`src/rtl/bus_xfer_sequencer_if.sv`:
```
// Command handshake and register-pin bundle for the bus transfer sequencer.
// The master side offers commands; the slave side drives the register pins.
interface bus_xfer_sequencer_if #(
    parameter int NUM_REGS = 4,
    parameter int SEL_W    = $clog2(NUM_REGS + 1)
);
    logic                cmd_valid;
    logic                cmd_ready;
    logic                cmd_op;
    logic [SEL_W-1:0]    cmd_src;
    logic [SEL_W-1:0]    cmd_dst;
    logic [NUM_REGS-1:0] oe_n;
    logic [NUM_REGS-1:0] en_n;
    logic [NUM_REGS-1:0] clr_n;
    logic                ext_oe_n;
    logic                bus_busy;
    logic                done;
    logic                err;

    modport master (
        output cmd_valid, cmd_op, cmd_src, cmd_dst,
        input  cmd_ready, oe_n, en_n, clr_n,
        input  ext_oe_n, bus_busy, done, err
    );

    modport slave (
        input  cmd_valid, cmd_op, cmd_src, cmd_dst,
        output cmd_ready, oe_n, en_n, clr_n,
        output ext_oe_n, bus_busy, done, err
    );
endinterface

```
`src/rtl/bus_xfer_sequencer.sv`:
```
// Sequences register moves and clears on a shared 3-state bus.
// Every pin is registered from the next state so enables never glitch.
module bus_xfer_sequencer #(
    parameter int NUM_REGS    = 4,
    parameter int DEAD_CYCLES = 1,
    parameter int SEL_W       = $clog2(NUM_REGS + 1)
) (
    input  logic clk,
    input  logic rst,
    bus_xfer_sequencer_if.slave bus
);
    typedef enum logic [2:0] {
        IDLE, DRIVE, CAPTURE, RELEASE, CLEAR
    } state_t;

    localparam logic [SEL_W-1:0] EXT = SEL_W'(NUM_REGS);
    localparam logic [2:0] CNT_INIT = 3'(DEAD_CYCLES - 1);

    state_t state_q, state_d;
    logic [SEL_W-1:0] src_q, src_d;
    logic [SEL_W-1:0] dst_q, dst_d;
    logic [2:0] cnt_q, cnt_d;

    logic [NUM_REGS-1:0] oe_q, oe_d;
    logic [NUM_REGS-1:0] en_q, en_d;
    logic [NUM_REGS-1:0] clr_q, clr_d;
    logic ext_q, ext_d;
    logic busy_q, busy_d;
    logic done_q, done_d;
    logic err_q, err_d;
    logic ready_q, ready_d;

    logic accept;
    logic bad;

    assign accept = (state_q == IDLE) && bus.cmd_valid;
    assign bad = (bus.cmd_dst >= EXT) ||
                 (!bus.cmd_op &&
                  ((bus.cmd_src > EXT) ||
                   (bus.cmd_src == bus.cmd_dst)));

    always_comb begin
        state_d = state_q;
        src_d   = src_q;
        dst_d   = dst_q;
        cnt_d   = cnt_q;
        err_d   = 1'b0;
        unique case (state_q)
            IDLE: begin
                if (accept) begin
                    if (bad) begin
                        err_d = 1'b1;
                    end else begin
                        src_d   = bus.cmd_src;
                        dst_d   = bus.cmd_dst;
                        state_d = bus.cmd_op ? CLEAR : DRIVE;
                    end
                end
            end
            DRIVE: state_d = CAPTURE;
            CAPTURE: begin
                state_d = RELEASE;
                cnt_d   = CNT_INIT;
            end
            RELEASE: begin
                if (cnt_q == 3'd0) state_d = IDLE;
                else               cnt_d = cnt_q - 3'd1;
            end
            CLEAR: state_d = IDLE;
            default: state_d = IDLE;
        endcase
    end

    // Pin values are derived from where the FSM is going, then registered.
    always_comb begin
        oe_d   = '1;
        en_d   = '1;
        clr_d  = '1;
        ext_d  = 1'b1;
        done_d = 1'b0;
        unique case (state_d)
            DRIVE, CAPTURE: begin
                if (src_d == EXT) ext_d = 1'b0;
                else oe_d = ~(NUM_REGS'(1) << src_d);
                if (state_d == CAPTURE)
                    en_d = ~(NUM_REGS'(1) << dst_d);
            end
            RELEASE: done_d = (cnt_d == 3'd0);
            CLEAR: begin
                clr_d  = ~(NUM_REGS'(1) << dst_d);
                done_d = 1'b1;
            end
            default: ;
        endcase
        busy_d  = ~&oe_d | ~ext_d;
        ready_d = (state_d == IDLE);
    end

    always_ff @(posedge clk) begin
        if (rst) begin
            state_q <= IDLE;
            src_q   <= '0;
            dst_q   <= '0;
            cnt_q   <= '0;
            oe_q    <= '1;
            en_q    <= '1;
            clr_q   <= '1;
            ext_q   <= 1'b1;
            busy_q  <= 1'b0;
            done_q  <= 1'b0;
            err_q   <= 1'b0;
            ready_q <= 1'b1;
        end else begin
            state_q <= state_d;
            src_q   <= src_d;
            dst_q   <= dst_d;
            cnt_q   <= cnt_d;
            oe_q    <= oe_d;
            en_q    <= en_d;
            clr_q   <= clr_d;
            ext_q   <= ext_d;
            busy_q  <= busy_d;
            done_q  <= done_d;
            err_q   <= err_d;
            ready_q <= ready_d;
        end
    end

    assign bus.cmd_ready = ready_q;
    assign bus.oe_n      = oe_q;
    assign bus.en_n      = en_q;
    assign bus.clr_n     = clr_q;
    assign bus.ext_oe_n  = ext_q;
    assign bus.bus_busy  = busy_q;
    assign bus.done      = done_q;
    assign bus.err       = err_q;
endmodule
```
`src/flat_wrapper.sv`:
```
// flat-port wrapper written by rule: the top's interface ports become plain ports
module bus_xfer_sequencer_flat 
#(
    parameter int NUM_REGS    = 4,
    parameter int DEAD_CYCLES = 1,
    parameter int SEL_W       = $clog2(NUM_REGS + 1)
)
  (clk, rst, bus_cmd_valid, bus_cmd_op, bus_cmd_src, bus_cmd_dst, bus_cmd_ready, bus_oe_n, bus_en_n, bus_clr_n, bus_ext_oe_n, bus_bus_busy, bus_done, bus_err);
  bus_xfer_sequencer_if #(.NUM_REGS(NUM_REGS), .SEL_W(SEL_W)) bus_i ();
  input  logic clk;
  input  logic rst;
  input wire logic [$bits(bus_i.cmd_valid)-1:0] bus_cmd_valid;
  input wire logic [$bits(bus_i.cmd_op)-1:0] bus_cmd_op;
  input wire logic [$bits(bus_i.cmd_src)-1:0] bus_cmd_src;
  input wire logic [$bits(bus_i.cmd_dst)-1:0] bus_cmd_dst;
  output wire logic [$bits(bus_i.cmd_ready)-1:0] bus_cmd_ready;
  output wire logic [$bits(bus_i.oe_n)-1:0] bus_oe_n;
  output wire logic [$bits(bus_i.en_n)-1:0] bus_en_n;
  output wire logic [$bits(bus_i.clr_n)-1:0] bus_clr_n;
  output wire logic [$bits(bus_i.ext_oe_n)-1:0] bus_ext_oe_n;
  output wire logic [$bits(bus_i.bus_busy)-1:0] bus_bus_busy;
  output wire logic [$bits(bus_i.done)-1:0] bus_done;
  output wire logic [$bits(bus_i.err)-1:0] bus_err;
  assign bus_i.cmd_valid = bus_cmd_valid;
  assign bus_i.cmd_op = bus_cmd_op;
  assign bus_i.cmd_src = bus_cmd_src;
  assign bus_i.cmd_dst = bus_cmd_dst;
  assign bus_cmd_ready = bus_i.cmd_ready;
  assign bus_oe_n = bus_i.oe_n;
  assign bus_en_n = bus_i.en_n;
  assign bus_clr_n = bus_i.clr_n;
  assign bus_ext_oe_n = bus_i.ext_oe_n;
  assign bus_bus_busy = bus_i.bus_busy;
  assign bus_done = bus_i.done;
  assign bus_err = bus_i.err;
  bus_xfer_sequencer #(.NUM_REGS(NUM_REGS), .DEAD_CYCLES(DEAD_CYCLES), .SEL_W(SEL_W)) u_core (.clk(clk), .rst(rst), .bus(bus_i));
endmodule
```
`config.mk`:
```
export PLATFORM = asap7
export DESIGN_NAME = bus_xfer_sequencer_flat
export DESIGN_NICKNAME = d
export VERILOG_FILES = /design/src/rtl/bus_xfer_sequencer_if.sv /design/src/rtl/bus_xfer_sequencer.sv /design/src/flat_wrapper.sv
export SDC_FILE = /design/constraint.sdc
export NUM_CORES = 1
export LEC_CHECK = 0
export ABC_CLOCK_PERIOD_IN_PS = 345
export BUFFER_PORTS_ARGS = -buffer_cell BUFx2_ASAP7_75t_R
export CAP_MARGIN = 20
export CORE_UTILIZATION = 40
export CORNER = TC
export DETAILED_ROUTE_END_ITERATION = 12
export PLACE_DENSITY_LB_ADDON = 0.3
export SYNTH_ARGS = -nofsm -noshare
export SYNTH_HDL_FRONTEND = slang
export SYNTH_SLANG_ARGS = --single-unit
```
`constraint.sdc`:
```
# times in ps, capacitances in fF
create_clock -name clk -period 345 [get_ports clk]
set_clock_uncertainty 5 [all_clocks]
set_input_delay 69 -clock clk [delete_from_list [all_inputs] [get_ports clk]]
set_output_delay 69 -clock clk [all_outputs]
set_load 5 [all_outputs]
```
After elaboration in Yosys (flattened, before gate mapping)
Cells that the tools add are included.

Bits in registers: 29. Input bits: 10.

Reductions and logical operators: 15. Add/sub/neg operators: 1. Shift operators: 2. Order comparisons: 2. Muxes and demuxes: 19. Equality and inequality tests: 9. Bitwise logic cells: 9.

Operators with widths (count): $mux W3 (11); $eq A3 B2 Y1 const B (4); $logic_not A3 Y1 (4); $pmux W3 S4 (1); $mux W4 (2); $not A4 Y4 (2); $shl A1 B3 Y4 const A (2); $eq A3 B1 Y1 const B (2); $eq A3 B3 Y1 const B (2); $not A1 Y1 (6); $pmux W3 S2 (1); $reduce_or A3 Y1 (2); $reduce_and A4 Y1 (1); $reduce_or A2 Y1 (2); $eq A3 B3 Y1 (1); $ge A3 B3 Y1 const B (1); $gt A3 B3 Y1 const B (1); $mux W1 (3); $sub A3 B1 Y3 const B (1); $logic_and A1 B1 Y1 (2); $logic_not A1 Y1 (2); $logic_or A1 B1 Y1 (2); $pmux W1 S2 (1); $or A1 B1 Y1 (1).

Logic depth before layout (Yosys ltp)
Gate-level depths: netlist (run 1).

Word-level depth: 14. Gate-level depth with buffers: 7.

Least setup slack after synthesis (run 1)
Ideal clock, no wire load.

Path type: input port to flip-flop. Start: input port bus_cmd_dst[1]. End: register u_core.oe_q[1], in the netlist u_core.bus.oe_n[1]. Library setup time: 21.6 ps. Data arrival time: 236.3 ps. Data required time: 318.4 ps. Cell stages on the path: 7. Slack: 82.2 ps. Path through: XOR2x2 -> AO21x1 -> AO22x2 -> BUFx6f -> AO21x1 -> AND2x2 -> NAND3x1.

Cells in the longest elaborated chain, start to end: 11. Elaborated cells on any way between the ends: 19. Classes of those cells: order compare: 1; eq/ne: 4; shift: 1; mux: 8; bitwise: 1; reduce/logical: 4.

RTL lines: start, declared (line flat_wrapper.sv:15) `input wire logic [$bits(bus_i.cmd_dst)-1:0] bus_cmd_dst;`; parallel branches: the longest is 3 deep, another holds $ge A3 B3 Y1; $logic_or A1 B1 Y1 * (line bus_xfer_sequencer.sv:37) `assign bad = (bus.cmd_dst >= EXT) ||`; parallel branches: the longest is 6 deep, another holds $pmux W3 S4; $mux W4 * (line bus_xfer_sequencer.sv:81) `unique case (state_d)`; end signal, assigned (line bus_xfer_sequencer.sv:105) `oe_q <= '1;`; end signal, assigned (line bus_xfer_sequencer.sv:118) `oe_q <= oe_d;`; end, declared (line bus_xfer_sequencer.sv:24) `logic [NUM_REGS-1:0] oe_q, oe_d;`.

Every way passes the cells marked *. A chain may end at the register's enable or synchronous reset.

Final worst setup path (run 1)
Start: register u_core.state_q[0]. End: register u_core.oe_q[3], in the netlist u_core.bus.oe_n[3].

Cells in the longest elaborated chain, start to end: 8. Elaborated cells on any way between the ends: 19. Classes of those cells: eq/ne: 6; shift: 1; mux: 8; bitwise: 1; reduce/logical: 3.

RTL lines: start, declared (line bus_xfer_sequencer.sv:19) `state_t state_q, state_d;`; start signal, assigned (line bus_xfer_sequencer.sv:114) `state_q <= state_d;`; parallel branches: the longest is 7 deep, another holds $pmux W3 S4; $mux W4 * (line bus_xfer_sequencer.sv:81).

Marked as above.

==> results of run 1 <==
==> cell type report <==
| cell class | instances | share of cell area, % |
|---|---|---|
| multi-input combinational | 88 | 38.7 |
| sequential | 29 | 37.3 |
| timing repair buffer | 28 | 9.14 |
| inverter | 31 | 5.98 |
| clock buffer | 7 | 2.45 |
| tap | 50 | 6.44 |
==> how the worst max path moves through the flow <==
stage	startpoint	end	cells after the start
finish	u_core.state_q[0]	u_core.bus.oe_n[3]	7
global route	u_core.state_q[0]	u_core.bus.oe_n[2]	7
CTS	u_core.state_q[0]	u_core.bus.oe_n[2]	7
detailed placement	bus_cmd_src[2]	u_core.bus.en_n[3]	8
floorplan	bus_cmd_dst[1]	u_core.bus.oe_n[1]	7
global placement	bus_cmd_src[2]	u_core.bus.en_n[3]	8
==> cell usage in the layout (no fill, tap or decap), types with 2 or more instances in the layout <==
cell                  count
AND4x1_ASAP7_75t_R        9
OA211x2_ASAP7_75t_R       2
OR4x1_ASAP7_75t_R         3
AND3x1_ASAP7_75t_R        6
OA21x2_ASAP7_75t_R        2
AO21x1_ASAP7_75t_R       11
DFFHQNx1_ASAP7_75t_R     29
INVx1_ASAP7_75t_R        31
NAND2x1_ASAP7_75t_R      14
NAND3x1_ASAP7_75t_R       2
OR3x1_ASAP7_75t_R         5
BUFx2_ASAP7_75t_R        32
OAI21x1_ASAP7_75t_R       5
AOI21x1_ASAP7_75t_R       2
AND2x2_ASAP7_75t_R       10
BUFx3_ASAP7_75t_R         2
NOR2x1_ASAP7_75t_R        9
==> metrics by stage <==
stage / setup WS [ps] / cell area (um2) / total power [mW] / util, % / hold WS [ps]
floorplan: 82.2 / 19.0 / 0.146 / - / 52.1
global placement: 29.5 / 22.1 / 0.152 / 47.7 / 55.3
detailed placement: 23.4 / 22.1 / 0.153 / 47.7 / 55.5
CTS: 74.6 / 22.7 / 0.203 / 48.9 / 35.0
global route: 61.1 / 22.7 / 0.208 / 48.9 / 33.6
finish: 74.6 / 22.7 / 0.202 / 48.9 / 36.7
==> flip-flops by register name, indices dropped and copies added, names as in the netlist <==
signal                count
u_core.bus.bus_busy       1
u_core.bus.clr_n          4
u_core.bus.cmd_ready      1
u_core.bus.done           1
u_core.bus.en_n           4
u_core.bus.err            1
u_core.bus.ext_oe_n       1
u_core.bus.oe_n           4
u_core.cnt_q              3
u_core.dst_q              3
u_core.src_q              3
u_core.state_q            3
==> routing by layer <==
metal / track usage (%) / vias up
M1: - / 554
M2: 11.1 / 634
M3: 10.7 / 52
M4: 2.75 / 15
M5: 2.66 / 0
M6: 0 / 0
M7: 0 / -
==> power by group through the flow <==
stage / clock network [mW] / registers [mW] / logic [mW]
2_1_floorplan: 0 / 0.112 / 0.0333
6_report: 0.0535 / 0.108 / 0.0402
3_3_place_gp: 0 / 0.112 / 0.0399
3_5_place_dp: 0 / 0.113 / 0.0401
5_1_grt: 0.0573 / 0.109 / 0.0424
4_1_cts: 0.0543 / 0.108 / 0.0404
==> logic make-up after synthesis <==
family	share of synthesized area [%]
compound gates	15.9
simple gates	29.4
flops	44.5
xor+xnor	0.845
buf+inv	9.29
==> flow_summary.yaml, run 1 <==
finish:
  seq_area_um2: 8.46
  num_antenna_cells: 0
  multi_input_comb_area_um2: 8.76
  stdcell_count: 233
  area_delta_synth_final_pct: 19.4
  net_count_final: 193
  fillerInstances: 252
  drive_gt1_share_pct: 29.5
power_and_ir_drop:
  pwr-share-seq_pct: 53.6
  vdd_drop_max_mv: 1.75
  power_report.internal_total_uw: 145
  pwr_density_cell_nw_per_um2: 8920
  power_switching_share_pct: 28.5
  power.switching_uw: 57.5
  power_frac_comb_pct: 19.9
  leakage_power_summed_over_all_cells_nw: 19.2
  power_frac_clock_pct: 26.5
timing:
  setup-tns-final_ps: 0
  min_period_ps: 270
  timing.fmax_mhz: 3700
  worst-slew-pin-transition_ps: 67.6
  finalCritPeriodShare_pct: 78.4
  rsz0062_at_grt: "no"
  maxSlewHeadroom_pct: 78.9
  timing_hold_violations_final: 0
  finalSetupViolations: 0
  timing_max_transition_violations_final: 0
min_path:
  worstHoldEndpoint: "u_core.cnt_q[2]"
  timing.hold.worst.class: "in -> reg"
  hold_start: "rst"
  min_delay_path_depth: 2
job:
  max_cap_violations: 0
cts:
  cts_num_sinks: 29
  root_buffer: "BUFx2_ASAP7_75t_R"
  cts_max_level: 2
  tritoncts: "built"
  cts_setup_buffers: 0
  cts_resized: 0
  cts-root-to-sink-buffers: 2
  worst_setup_hold_path_clk_slew_ps: 25
  cts_buffers: 5
  clkLatencyLatePin_ps: 48
  postCtsHoldBufs: 0
routing:
  average_wire_per_cell_in_the_routed_design_um: 1.33
  m2_wirelength_um: 122
  topRoutingLayerUsed: "M5"
  avgViaCountPerCell: 5.39
  drc: 0
  routed-via-count: 1255
  dr_wl_m4_um: 26
  drt_pre_antenna_iters: 2
  drt-initial-drc-count: 20
  detailroute.wirelength.m3_um: 147
  drt-total-wl_um: 311
  antenna_left: 0
logic_synthesis:
  synth_sequential_area_ratio_pct: 44.5
  synthesized_cell_area_um2: 19.0
  synthMostInstantiatedCell: "INVx1_ASAP7_75t_R"
  yosys.area.top_type: "DFFHQNx1_ASAP7_75t_R"
  synthesis.instances: 152
  synth.top_cells.by_area: "DFFHQNx1_ASAP7_75t_R (45%), INVx1_ASAP7_75t_R (7.1%), NAND2x1_ASAP7_75t_R (6.5%), AO21x1_ASAP7_75t_R (5.1%), AND4x1_ASAP7_75t_R (4.8%)"
  synth_top_area_share_pct: 44.5
  yosys-top-cells-count: "INVx1_ASAP7_75t_R (31), DFFHQNx1_ASAP7_75t_R (29), NAND2x1_ASAP7_75t_R (14)"
  synth.distinct_cells: 26
  yosys_warnings: 1
  syn_area_per_cell_um2: 0.125
  synth_flop_cell: "DFFHQNx1_ASAP7_75t_R"
  synth_async_sr_flop_share_pct: 0
  syn-num-nets: 162
  synth-seq-cells: 29
grt:
  grt_pass1_wl_um: 554
  largest_net_degree_at_the_start_of_global_routing: 14
  grt_pass1_vias: 1270
  overflow: 0
  grt_util_all_layers_pct: 5.55
critical_path:
  worstReg2RegStart: "u_core.state_q[0]"
  worst_setup_path_end_kind: "flip-flop"
  r2r_setup_slack_ps: 75
  worstPathCellList: "AND4x1 -> BUFx3 -> NAND2x1 -> NOR2x1 -> AO21x1 -> NAND2x1 -> OR3x1"
  cp_data_required_time_ps: 384
  critical_path.top_delay_family: "simple AND/OR/NAND/NOR gates"
  worst_setup_path_start_kind: "flip-flop"
  crit_fanout: 11
  worstRegToRegCells: 7
  timing.critical_path.arrival_ps: 309
  cp_slowest_stage_delay_ps: 72
  slowest_stage: "DFFHQNx1_ASAP7_75t_R"
  worst_r2r_endpoint: "u_core.bus.oe_n[3]"
  timing_worst_setup_path_type: "reg -> reg"
  critical_path_s_most_frequent_cell: "NAND2x1_ASAP7_75t_R"
  crit_buf_inv: 1
placed_design:
  hpwlAfterDp_um: 253
  port-buffer-count: 26
  placed_cells: 226
  gpl.final_weighted_congestion: 0.513
floorplan:
  number_of_placement_rows: 25
  floorplan.initialDensity_pct: 41.0
  num_io_pins: 27
  design.die.area_um2: 79.0
  core_footprint_um2: 46.3
  chip_width_um: 8.89
  die_height_um: 8.89
status:
  outcome: "finished, final reports clean"
Power figures use the tool's default switching activity.
==> inputs of run 2 (changes only) <==
- ABC_AREA: default -> 1
- ABC_CLOCK_PERIOD_IN_PS: 345 -> 225
- clock period: 345 -> 225 ps (I/O delays scaled with it)
==> run 2 against run 1 <==
Net effect:
- highest routed layer unchanged
- sequential cell count did not move
- maximum frequency rose by 15%
- the flow now finishes with violations (negative setup slack)
- critical path type unchanged
- critical path depth fell by 1
- sequential power rose by 48%
==> flow_summary.yaml, run 2 <==
finish:
  area_delta_synth_final_pct: 39.8
  num_antenna_cells: 0
  layout_commonest_cell: "INVx1_ASAP7_75t_R"
  net_count_final: 241
  layout.cells.most_common_list: "INVx1_ASAP7_75t_R (32), BUFx2_ASAP7_75t_R (31), DFFHQNx1_ASAP7_75t_R (29), BUFx3_ASAP7_75t_R (26)"
  fillerInstances: 264
  drive_gt1_share_pct: 44.4
  finish.instance_area_um2: 30.5
logic_synthesis:
  yosys.area.top_type: "DFFHQNx1_ASAP7_75t_R"
  synth_top_area_share_pct: 38.7
  yosys-top-cells-count: "INVx1_ASAP7_75t_R (36), DFFHQNx1_ASAP7_75t_R (29), NAND3x1_ASAP7_75t_R (19)"
  synth.top_cells.by_area: "DFFHQNx1_ASAP7_75t_R (39%), NAND3x1_ASAP7_75t_R (14%), AOI21x1_ASAP7_75t_R (7.5%), INVx1_ASAP7_75t_R (7.2%), NAND2x1_ASAP7_75t_R (5.6%)"
  synth_compound_gate_area_share_pct: 14.1
  synth.distinct_cells: 25
  synth_sequential_area_ratio_pct: 38.7
  synthesized_cell_area_um2: 21.8
  synth_async_sr_flop_share_pct: 0
  synthesis.instances: 168
  synth-adder-area-share_pct: 0
  dominant_combinational_cell_family_by_area_after_synthesis: "simple AND/OR/NAND/NOR gates"
  synth_xor_xnor_area_share_pct: 1.54
  syn_area_per_cell_um2: 0.130
  synth-seq-cells: 29
  yosys_warnings: 1
  syn-num-nets: 178
  synth_flop_cell: "DFFHQNx1_ASAP7_75t_R"
  post_synth_and_or_nand_nor_area_fraction_pct: 34.1
  synthMostInstantiatedCell: "INVx1_ASAP7_75t_R"
placed_design:
  hpwlAfterDp_um: 290
  port-buffer-count: 26
  post-place-ws_ps: -54.0
  gpl.final_weighted_congestion: 0.484
  placed_cell_area_um2: 27.5
routing:
  average_wire_per_cell_in_the_routed_design_um: 1.28
  drc: 0
  avgViaCountPerCell: 5.17
  antenna_left: 0
  drt-initial-drc-count: 23
  drt-total-wl_um: 365
  drt_pre_antenna_iters: 2
  routed-via-count: 1478
timing:
  rsz0062_at_grt: "yes"
  maxSlewHeadroom_pct: 80.8
  timing.fmax_mhz: 4240
  timing_max_transition_violations_final: 0
  worst_hold_slack_ps: 22.8
  min_period_ps: 236
  timing_hold_violations_final: 0
  finalSetupViolations: 16
  finalCritPeriodShare_pct: 105
  worst-slew-pin-transition_ps: 61.6
  fin_ws_ps: -10.9
status:
  violations_in_the_final_reports: "negative setup slack"
  outcome: "finished with violations"
min_path:
  worstHoldEndpoint: "u_core.src_q[1]"
  min_delay_path_depth: 3
  hold_start: "rst"
  timing.hold.worst.class: "in -> reg"
floorplan:
  core_footprint_um2: 53.5
  num_io_pins: 27
  design.die.area_um2: 88.2
  floorplan.initialDensity_pct: 40.8
  die_height_um: 9.39
  chip_width_um: 9.39
  number_of_placement_rows: 27
cts:
  cts-root-to-sink-buffers: 2
  worst_setup_hold_path_clk_slew_ps: 29
  cts_buffers: 5
  tritoncts: "built"
  cts_num_sinks: 29
  postCtsHoldBufs: 0
  root_buffer: "BUFx2_ASAP7_75t_R"
  cts_max_level: 2
  clkLatencyLatePin_ps: 50
critical_path:
  timing.critical_path.arrival_ps: 276
  worstReg2RegStart: "u_core.state_q[2]"
  timing_worst_setup_path_type: "reg -> reg"
  worst_setup_path_start_kind: "flip-flop"
  worst_r2r_endpoint: "u_core.bus.oe_n[1]"
  worstRegToRegCells: 6
  crit_fanout: 7
  worst_setup_path_end_kind: "flip-flop"
  cp_data_required_time_ps: 265
  r2r_setup_slack_ps: -11
grt:
  grt_pass1_wl_um: 617
  largest_net_degree_at_the_start_of_global_routing: 10
  grt_util_all_layers_pct: 5.61
  grt_pass1_vias: 1424
  overflow: 0
power_and_ir_drop:
  pwr_density_cell_nw_per_um2: 12100
  power_total_uw: 370
  vdd_drop_max_mv: 2.76
  leakage_power_summed_over_all_cells_nw: 28.5
job:
  max_cap_violations: 0
run 2: cell types whose count changed after synthesis, sizes merged, moves of 2 or more:
cell,before,now
NAND3,2,20
AOI21,2,14
AND4,9,1
INV,31,38
AO21,11,6
AND2,10,7
BUF,4,7
NOR2,9,12
OR3,5,2
OR4,3,0
AO22,2,0
OA211,2,0
OAI21,5,7
run 2: routing by layer:
layer  part of all wire, %  wire length (um)  vias up  track usage [%]
M7                       0                 0        -                0
M6                       0                 0        0                0
M5                     4.4                16        0             2.82
M4                     7.7                28       17             2.38
M3                      49               179       54             10.5
M2                      38               140      770             11.9
M1                       -                 -      637                -
run 2: power by group:
group	total (mW)	internal [mW]	switching [mW]	leakage, nW
clock	0.110	0.0571	0.0533	0.921
sequential	0.160	0.158	0.00218	6.30
combinational	0.0990	0.0422	0.0568	21.3
run 2: cell families (layout without fill, tap and decap cells):
| group | count (synthesis) | after routing |
|---|---|---|
| buffers and inverters | 45 | 109 |
| flip-flops | 29 | 29 |
| AND/OR/NAND/NOR | 64 | 64 |
| AO/OA/AOI/OAI | 28 | 28 |
| XOR/XNOR | 2 | 2 |
run 2: metrics by stage:
stage          TNS [ps]  std cells  util (%)
2_1_floorplan      -303        168         -
3_3_place_gp       -812        269      51.4
3_5_place_dp       -818        269      51.4
4_1_cts           -76.0        283      55.6
5_1_grt            -241        286      57.0
6_report           -115        286      57.0
run 2: timing repair:
item,CTS,global route
pin swaps,16,10
endpoints found under the setup margin,18,20
gates resized for setup,12,8
setup buffers,6,3
endpoints found under the hold margin,0,0
run 2: cell type report:
cell class | count | area [um2] | share of cell area [%]
multi-input combinational | 94 | 12.0 | 39.2
sequential | 29 | 8.46 | 27.7
timing repair buffer | 63 | 5.89 | 19.3
inverter | 38 | 1.85 | 6.06
tap | 54 | 1.57 | 5.16
clock buffer | 8 | 0.802 | 2.63
run 2: critical path, stage by stage (launching register included):
cell,delay [ps]
DFFHQNx1_ASAP7_75t_R,60
AND4x2_ASAP7_75t_R,52
BUFx6f_ASAP7_75t_R,30
BUFx12f_ASAP7_75t_R,21
NAND3x2_ASAP7_75t_R,10
AOI21x1_ASAP7_75t_R,32
NAND3x1_ASAP7_75t_R,15
run 2: worst max path at each step:
stage                 startpoint                  end  slack, ps  depth (start not counted)
3_3_place_gp      bus_cmd_dst[0]   u_core.bus.en_n[0]        -53                         10
3_5_place_dp      bus_cmd_dst[0]   u_core.bus.en_n[1]        -54                         10
5_1_grt        u_core.state_q[2]   u_core.bus.oe_n[1]        -19                          5
4_1_cts        u_core.state_q[0]   u_core.bus.en_n[1]         -8                          7
2_1_floorplan     bus_cmd_src[1]  u_core.bus.ext_oe_n        -24                          9
6_report       u_core.state_q[2]   u_core.bus.oe_n[1]        -11                          6
